File: config.mk
export PLATFORM = asap7
export DESIGN_NAME = pdm_mic_rx
export DESIGN_NICKNAME = d
export VERILOG_FILES = /design/src/rtl/pdm_mic_rx.sv
export SDC_FILE = /design/constraint.sdc
export NUM_CORES = 1
export LEC_CHECK = 0
export ABC_AREA = 0
export BUFFER_PORTS_ARGS = -buffer_cell BUFx2_ASAP7_75t_R
export CAP_MARGIN = 10
export CORE_MARGIN = 1.5
export CORE_UTILIZATION = 61
export CORNER = TC
export DETAILED_ROUTE_END_ITERATION = 12
export PLACE_DENSITY = 0.9
export SLEW_MARGIN = 30
export SYNTH_ARGS = -nofsm -noshare
export SYNTH_HDL_FRONTEND = slang
export SYNTH_SLANG_ARGS = --single-unit
File: constraint.sdc
# times in ps, capacitances in fF
create_clock -name clk -period 2070 [get_ports clk]
set_input_delay 207 -clock clk [delete_from_list [all_inputs] [get_ports clk]]
set_output_delay 207 -clock clk [all_outputs]
set_load 1 [all_outputs]
File: src/rtl/pdm_mic_rx.sv
// pdm_mic_rx: PDM microphone receiver. Generates the PDM bit clock, samples the
// 1-bit stream and decimates it to signed PCM with a CIC filter. PCM samples
// leave through a valid/ready holding register with a sticky overrun flag.
// Optional build macro PDM_RAW_CAPTURE_EN adds raw_byte/raw_valid, which expose
// the sampled bits packed MSB-first into bytes.
module pdm_mic_rx #(
    parameter int unsigned CLK_DIV   = 50,
    parameter int unsigned CIC_ORDER = 4,
    parameter int unsigned DECIM     = 64,
    parameter int unsigned OUT_W     = 16
) (
    input  logic             clk,
    input  logic             reset,
    input  logic             pdm_din,
    output logic             pdm_clk,
    output logic [OUT_W-1:0] out_data,
    output logic             out_valid,
    input  logic             out_ready,
    output logic             overrun
`ifdef PDM_RAW_CAPTURE_EN
    ,
    output logic [7:0]       raw_byte,
    output logic             raw_valid
`endif
);

    localparam int unsigned DEC_W  = $clog2(DECIM);
    localparam int unsigned ACC_W  = CIC_ORDER * DEC_W + 2;
    localparam int unsigned DIV_W  = $clog2(CLK_DIV);
    localparam int unsigned HALF   = CLK_DIV / 2;
    localparam int unsigned WARM_W = $clog2(CIC_ORDER + 1);

    // Divider state; run_q keeps the counter at 0 on the first edge after reset
    logic [DIV_W-1:0] div_cnt_q, div_cnt_d;
    logic             run_q, run_d;
    logic             pdm_clk_q, pdm_clk_d;
    logic             strobe_c;

    // CIC datapath
    logic [CIC_ORDER-1:0][ACC_W-1:0] integ_q, integ_d;
    logic [CIC_ORDER-1:0][ACC_W-1:0] comb_dly_q, comb_dly_d;
    logic [OUT_W-1:0]                comb_out_q, comb_out_d;
    logic [ACC_W-1:0]                int_acc_c, cmb_acc_c;

    // Decimation and warm-up control
    logic [DEC_W-1:0]  dec_cnt_q, dec_cnt_d;
    logic              comb_en_q, comb_en_d;
    logic              comb_vld_q, comb_vld_d;
    logic [WARM_W-1:0] warm_cnt_q, warm_cnt_d;

    // Output holding register
    logic [OUT_W-1:0] out_data_q, out_data_d;
    logic             out_valid_q, out_valid_d;
    logic             overrun_q, overrun_d;

    // Sample strobe at the last low-phase clock of each PDM bit
    assign strobe_c = (div_cnt_q == DIV_W'(CLK_DIV - 1));

    // Next-state logic for divider, CIC, decimation and output handshake
    always_comb begin
        run_d       = 1'b1;
        div_cnt_d   = div_cnt_q;
        pdm_clk_d   = pdm_clk_q;
        integ_d     = integ_q;
        comb_dly_d  = comb_dly_q;
        comb_out_d  = comb_out_q;
        dec_cnt_d   = dec_cnt_q;
        comb_en_d   = 1'b0;
        comb_vld_d  = 1'b0;
        warm_cnt_d  = warm_cnt_q;
        out_data_d  = out_data_q;
        out_valid_d = out_valid_q;
        overrun_d   = overrun_q;
        int_acc_c   = '0;
        cmb_acc_c   = '0;

        if (!run_q || strobe_c) begin
            div_cnt_d = '0;
        end else begin
            div_cnt_d = div_cnt_q + DIV_W'(1);
        end
        pdm_clk_d = (div_cnt_d < DIV_W'(HALF));

        // Integrator cascade; modular wrap is intentional
        if (strobe_c) begin
            int_acc_c = pdm_din ? ACC_W'(1) : {ACC_W{1'b1}};
            for (int i = 0; i < int'(CIC_ORDER); i++) begin
                int_acc_c  = integ_q[i] + int_acc_c;
                integ_d[i] = int_acc_c;
            end
            dec_cnt_d = dec_cnt_q + DEC_W'(1);
            comb_en_d = (dec_cnt_q == DEC_W'(DECIM - 1));
        end

        // Comb cascade on the already-updated last integrator
        if (comb_en_q) begin
            cmb_acc_c = integ_q[CIC_ORDER-1];
            for (int i = 0; i < int'(CIC_ORDER); i++) begin
                comb_dly_d[i] = cmb_acc_c;
                cmb_acc_c     = cmb_acc_c - comb_dly_q[i];
            end
            comb_out_d = cmb_acc_c[ACC_W-1 -: OUT_W];
            if (warm_cnt_q == WARM_W'(CIC_ORDER)) begin
                comb_vld_d = 1'b1;
            end else begin
                warm_cnt_d = warm_cnt_q + WARM_W'(1);
            end
        end

        // Holding register: newest sample wins, overwrite of unconsumed data is sticky
        if (comb_vld_q) begin
            out_data_d  = comb_out_q;
            out_valid_d = 1'b1;
            if (out_valid_q && !out_ready) begin
                overrun_d = 1'b1;
            end
        end else if (out_valid_q && out_ready) begin
            out_valid_d = 1'b0;
        end
    end

    // State registers
    always_ff @(posedge clk) begin
        if (reset) begin
            run_q       <= 1'b0;
            div_cnt_q   <= '0;
            pdm_clk_q   <= 1'b0;
            integ_q     <= '0;
            comb_dly_q  <= '0;
            comb_out_q  <= '0;
            dec_cnt_q   <= '0;
            comb_en_q   <= 1'b0;
            comb_vld_q  <= 1'b0;
            warm_cnt_q  <= '0;
            out_data_q  <= '0;
            out_valid_q <= 1'b0;
            overrun_q   <= 1'b0;
        end else begin
            run_q       <= run_d;
            div_cnt_q   <= div_cnt_d;
            pdm_clk_q   <= pdm_clk_d;
            integ_q     <= integ_d;
            comb_dly_q  <= comb_dly_d;
            comb_out_q  <= comb_out_d;
            dec_cnt_q   <= dec_cnt_d;
            comb_en_q   <= comb_en_d;
            comb_vld_q  <= comb_vld_d;
            warm_cnt_q  <= warm_cnt_d;
            out_data_q  <= out_data_d;
            out_valid_q <= out_valid_d;
            overrun_q   <= overrun_d;
        end
    end

    assign pdm_clk   = pdm_clk_q;
    assign out_data  = out_data_q;
    assign out_valid = out_valid_q;
    assign overrun   = overrun_q;

`ifdef PDM_RAW_CAPTURE_EN
    logic [2:0] bit_cnt_q, bit_cnt_d;
    logic [7:0] shift_q, shift_d;
    logic       byte_done_q, byte_done_d;
    logic [7:0] raw_byte_q, raw_byte_d;
    logic       raw_valid_q, raw_valid_d;

    // Pack sampled bits MSB-first; publish one edge after the 8th strobe
    always_comb begin
        bit_cnt_d   = bit_cnt_q;
        shift_d     = shift_q;
        byte_done_d = 1'b0;
        raw_byte_d  = raw_byte_q;
        raw_valid_d = byte_done_q;
        if (strobe_c) begin
            shift_d     = {shift_q[6:0], pdm_din};
            bit_cnt_d   = bit_cnt_q + 3'd1;
            byte_done_d = (bit_cnt_q == 3'd7);
        end
        if (byte_done_q) begin
            raw_byte_d = shift_q;
        end
    end

    // Raw capture registers
    always_ff @(posedge clk) begin
        if (reset) begin
            bit_cnt_q   <= '0;
            shift_q     <= '0;
            byte_done_q <= 1'b0;
            raw_byte_q  <= '0;
            raw_valid_q <= 1'b0;
        end else begin
            bit_cnt_q   <= bit_cnt_d;
            shift_q     <= shift_d;
            byte_done_q <= byte_done_d;
            raw_byte_q  <= raw_byte_d;
            raw_valid_q <= raw_valid_d;
        end
    end

    assign raw_byte  = raw_byte_q;
    assign raw_valid = raw_valid_q;
`endif

endmodule

==> flow_summary.ini, run 1 <==
[global_route]
grt_max_degree = 112
grt_pass1_wl_um = 9360
first_global_vias = 21550
grt_usage_pct = 9.22
grt_overflow = 0

[logic_synthesis]
yosys-top-cells-area = DFFHQNx1 (23%), XNOR2x2 (11%), OA211x2 (8.0%), NAND2x1 (6.6%), AND2x2 (3.8%)
synth-main-ff-cell = DFFHQNx1
synth_compound_area_share_pct = 26.7
synthCells = 2663
ys_types = 49
synth_adder_area_share_pct = 5.14
syn_nets = 2691
avgSynthCellArea_um2 = 0.126
yosys.area.top_type = DFFHQNx1
synth_comb_area_leader = compound AO/OA/AOI/OAI gates
synth_commonest_cells = DFFHQNx1 (261), NAND2x1 (255), OA211x2 (230)
ys_async_sr_fraction_pct = 0
synth_most_common_cell = DFFHQNx1
synthSimpleGateAreaFrac_pct = 24.7
yosysWarnings = 1
synthXorXnorAreaFrac_pct = 14.8
netlist_area_um2 = 336
ys_ff_latch = 261
ys_seq_area_share_pct = 22.7
yosysTopAreaCellShare_pct = 22.7

[route]
firstDrtPassIters = 4
drc_errors = 0
wl_per_cell_um = 2.01
drtIter0Drc = 719
vias = 23018
vias_per_cell = 8.35
totalWireLength_um = 5540
antenna_left = 0

[clock_network]
clock_latency_ps = 89
clock-sinks = 261
clk_path_buf_depth = 3
numCtsBuffers = 16
root_buffer = BUFx8
h-tree-depth = 1
hold_buffers = 0
cts-resized-gates = 0
cts_tree = built
clkTransAtPathRegs_ps = 16
cts_setup_buffers = 0

[floorplan]
coreArea_um2 = 544
dieHeight_um = 26.5
rows = 86
pin_count = 23
dieArea_um2 = 700
die_w_um = 26.5
start_util_pct = 61.7

[timing]
finalHoldViolations = 0
finalSetupTns_ps = 0
tightestPinTransition_ps = 267
max_clock_freq_mhz = 741
slew_headroom_pct = 16.6
finalSetupViolCount = 0
fin_worst_skew_ps = 10.5
rsz0062_at_grt = no
holdWs_ps = 53.6
min_period_ps = 1350
period_share_pct = 65.2
layout_setup_ws_ps = 720
finalMaxSlewViolations = 0

[final_layout]
drive_gt1_share_pct = 42.0
multi_input_area_um2 = 239
utilization_pct = 62.6
final_nets = 2603
n_antenna_cell = 0
design_area_um2 = 341
seqCellArea_um2 = 76.2
synthToLayoutAreaGrowth_pct = 1.59
fin_cells = 2756
fillers = 2450

[placement]
io_buffers = 22
dp_hpwl_um = 4030
dp.cells = 2725
placed_area_um2 = 333
dp_slack_ps = 650
gp_congestion = 0.570

[setup_path]
cp_max_fo = 46
arrival_ps = 1421
required_ps = 2142
end_kind = register
worstSetupPathType = input port to register
cp_common_cell = FAx1
start_kind = input port
crit_slowest_cell = FAx1
slowest_delay_ps = 113

[status]
status = finished, final reports clean

[power]
p_leak_nw = 373
p_total_mw = 0.288
net-switching-power_mw = 0.0677
combPwrFrac_pct = 8.2
p_per_area_mw_per_mm2 = 846
switching_share_pct = 23.5
seqPwrFrac_pct = 51.8
internal_power_mw = 0.220
clkPwrFrac_pct = 39.9
ir_worst_vdd_uv = 493

[min_path]
min_path_type = register to register

[flow_run]
drv_cap = 0
-- layout by cell type, fill, tap and decap left out, types with 25 or more instances in the layout --
master	n
AO221x1	25
OAI21x1	51
OR2x2	78
INVx1	208
AND4x1	51
DFFHQNx1	259
OR4x1	42
NOR2x1	85
NAND2x1	255
XNOR2x2	225
MAJx2	94
AO21x1	133
OA211x2	230
XOR2x2	72
OA21x2	99
AOI21x1	41
AND3x1	88
OR3x1	87
AND2x2	144
-- power by group through the flow --
stage	clock network (mW)	logic [mW]	registers (mW)
final	0.115	0.0237	0.150
after global routing	0.120	0.0247	0.149
after CTS	0.116	0.0236	0.150
after detailed placement	0	0.0235	0.155
after global placement	0	0.0226	0.155
after floorplan	0	0.0218	0.155
-- layer usage --
layer	vias to the layer above	GRT usage [%]	wire length, um
M1	9168	-	-
M2	12836	20.4	2060
M3	946	21.7	3060
M4	68	0.975	365
M5	0	0.893	61
M6	0	0	0
M7	-	0	0
-- worst paths after layout --
kind	depth (start not counted)	from	end	slack, ps
max	30	pdm_din	integ_q[103]	720
min	1	overrun	overrun	54
max reg2reg	28	integ_q[0]	integ_q[103]	887
min reg2reg	1	overrun	overrun	54
-- registers in the layout, summed over array words and instances (netlist names) --
register	flops
comb_dly_q	104
comb_en_q	1
comb_out_q	16
comb_vld_q	1
dec_cnt_q	6
div_cnt_q	6
integ_q	104
out_data	16
out_valid	1
overrun	1
pdm_clk	1
run_q	1
warm_cnt_q	3
-- critical path: cells and delay by family --
kind,cells,cell delay (ps)
AO/OA/AOI/OAI,11,290
AND/OR/NAND/NOR,3,115
buffers and inverters,5,205
adder cells (fa/ha/maj),11,577
-- cell type report --
class	count	area share [%]
Clock inverter	3	0.0856
Timing Repair Buffer	36	1.38
Multi-Input combinational cell	2049	70.2
Sequential cell	261	22.3
Tap cell	172	1.47
Clock buffer	24	1.76
Inverter	211	2.73
-- cells by family (layout without fill, tap and decap cells) --
| kind of cell | Yosys count | after routing |
|---|---|---|
| flops | 261 | 261 |
| xor+xnor | 309 | 309 |
| buf+inv | 353 | 274 |
| simple gates | 894 | 894 |
| fa+ha+maj | 118 | 118 |
| compound gates | 728 | 728 |
No activity file was read; power rests on OpenSTA's default activity.
==> run 2, diff against run 1 <==
==> constraint.sdc (replaced) <==
# times in ps, capacitances in fF
create_clock -name clk -period 1355 [get_ports clk]
set_input_delay 135.5 -clock clk [delete_from_list [all_inputs] [get_ports clk]]
set_output_delay 135.5 -clock clk [all_outputs]
set_load 1 [all_outputs]
==> run 2 against run 1 <==
Effect of this change: sequential cell count stayed put; setup slack worse by 540 ps; clock-buffer cell count is 1 lower; largest power group unchanged.
==> flow_summary.ini, run 2 (synthesized netlist as in run 1, its figures left out) <==
[setup_path]
worstSetupPathType = register to register
r2r-start = integ_q[0]
cp_common_cell = FAx1
end_kind = register
crit_slowest_cell = FAx1
arrival_ps = 1243
endpoint = integ_q[103]
cp_max_fo = 12
ff2ff_path_depth = 28
slowest_delay_ps = 109
cp-startpoint = integ_q[0]
start_kind = register
r2r_end = integ_q[103]
reg2reg_slack_ps = 185
required_ps = 1428

[route]
totalWireLength_um = 5550
wl_m2_um = 2070
vias_per_cell = 8.33
drc_errors = 0
firstDrtPassIters = 4
wl_m4_um = 341
vias = 22969
wl_per_cell_um = 2.01
route.m3.wl_um = 3080
top_layer = M5
antenna_left = 0
drtIter0Drc = 671

[flow_run]
drv_cap = 0

[placement]
io_buffers = 22
dp.cells = 2724
dp_hpwl_um = 3990
gp_congestion = 0.569

[global_route]
grt_pass1_wl_um = 9330
first_global_vias = 21300
grt_overflow = 0
grt_max_degree = 156
grt_usage_pct = 9.24

[timing]
tightestPinTransition_ps = 209
finalSetupViolCount = 0
min_period_ps = 1170
fin_worst_skew_ps = 8.51
rsz0062_at_grt = no
max_clock_freq_mhz = 855
finalHoldViolations = 0
slew_headroom_pct = 34.7
finalMaxSlewViolations = 0
finalSetupTns_ps = 0
period_share_pct = 86.3

[power]
internal_power_mw = 0.343
combPwrFrac_pct = 8.1
net-switching-power_mw = 0.106
p_per_area_mw_per_mm2 = 1310
p_leak_nw = 377
ir_worst_vdd_uv = 870
clkPwrFrac_pct = 41.0
seqPwrFrac_pct = 50.9
switching_share_pct = 23.5
p_total_mw = 0.449

[min_path]
hold_start = overrun
min_path_type = register to register

[floorplan]
die_w_um = 26.5
rows = 86
coreArea_um2 = 544
dieHeight_um = 26.5
dieArea_um2 = 700
pin_count = 23
start_util_pct = 61.7

[clock_network]
clock-sinks = 261
h-tree-depth = 1
cts-resized-gates = 0
hold_buffers = 0
cts_setup_buffers = 0
clock_latency_ps = 88
clk_path_buf_depth = 3
numCtsBuffers = 16
clkTransAtPathRegs_ps = 16
cts_tree = built
root_buffer = BUFx8

[final_layout]
drive_gt1_share_pct = 42.1
final_nets = 2606
final_cell_mix = DFFHQNx1 (259), NAND2x1 (255), OA211x2 (230), XNOR2x2 (225), INVx1 (208)
synthToLayoutAreaGrowth_pct = 2.17
layout_commonest_cell = DFFHQNx1
fin_cells = 2759
fillers = 2428
reg.largest.list = comb_dly_q (104), integ_q (104)
n_antenna_cell = 0

[status]
status = finished, final reports clean
-- run 2: changes by cell type in the layout (fill, tap and decap cells not counted) --
| cell | change |
|---|---|
| INVx3 | -1 |
| BUFx10 | -2 |
| BUFx6f | +1 |
| BUFx3 | -1 |
| CKINVDCx5p33 | +2 |
| INVx5 | +1 |
| BUFx24 | +4 |
| INVx6 | -1 |
-- run 2: how the worst min path moves through the flow --
| stage | to | slack, ps | depth (start not counted) |
|---|---|---|---|
| 2_1_floorplan | overrun | 52 | 1 |
| 3_3_place_gp | overrun | 53 | 1 |
| 3_5_place_dp | overrun | 54 | 1 |
| 4_1_cts | overrun | 54 | 1 |
| 5_1_grt | overrun | 56 | 1 |
| 6_report | overrun | 53 | 1 |
-- run 2: power by group through the flow --
| stage | sequential [mW] | clock, mW | combinational (mW) |
|---|---|---|---|
| 2_1_floorplan | 0.237 | 0 | 0.0331 |
| 3_3_place_gp | 0.237 | 0 | 0.0346 |
| 3_5_place_dp | 0.237 | 0 | 0.0354 |
| 4_1_cts | 0.229 | 0.187 | 0.0355 |
| 5_1_grt | 0.228 | 0.193 | 0.0378 |
| 6_report | 0.229 | 0.184 | 0.0364 |
-- run 2: layer usage --
metal | track usage (%) | vias to the layer above
M1 | - | 9177
M2 | 20.5 | 12838
M3 | 21.6 | 893
M4 | 1.04 | 61
M5 | 0.893 | 0
M6 | 0 | 0
M7 | 0 | -
-- run 2: critical path, delay by kind of cell (launching register included) --
family	cells	cell delay (ps)
flops	1	102
compound gates	11	288
simple gates	3	112
fa+ha+maj	11	575
buf+inv	3	73
-- run 2: final cells by class --
class	count	area [um^2]	area share (%)
Sequential cell	261	76.2	22.2
Inverter	211	9.30	2.71
Timing Repair Buffer	39	5.83	1.70
Clock buffer	23	6.27	1.83
Multi-Input combinational cell	2049	239	69.8
Clock inverter	4	0.846	0.247
Tap cell	172	5.02	1.46
-- run 2: through the flow --
step | area [um^2] | worst slack [ps] | hold WS [ps] | utilization [%]
floorplan | 336 | 250 | 51.9 | -
global placement | 333 | 167 | 53.1 | 61.1
detailed placement | 333 | 146 | 53.8 | 61.1
CTS | 340 | 186 | 53.8 | 62.4
global route | 343 | 130 | 55.6 | 63.0
finish | 343 | 185 | 53.0 | 63.0
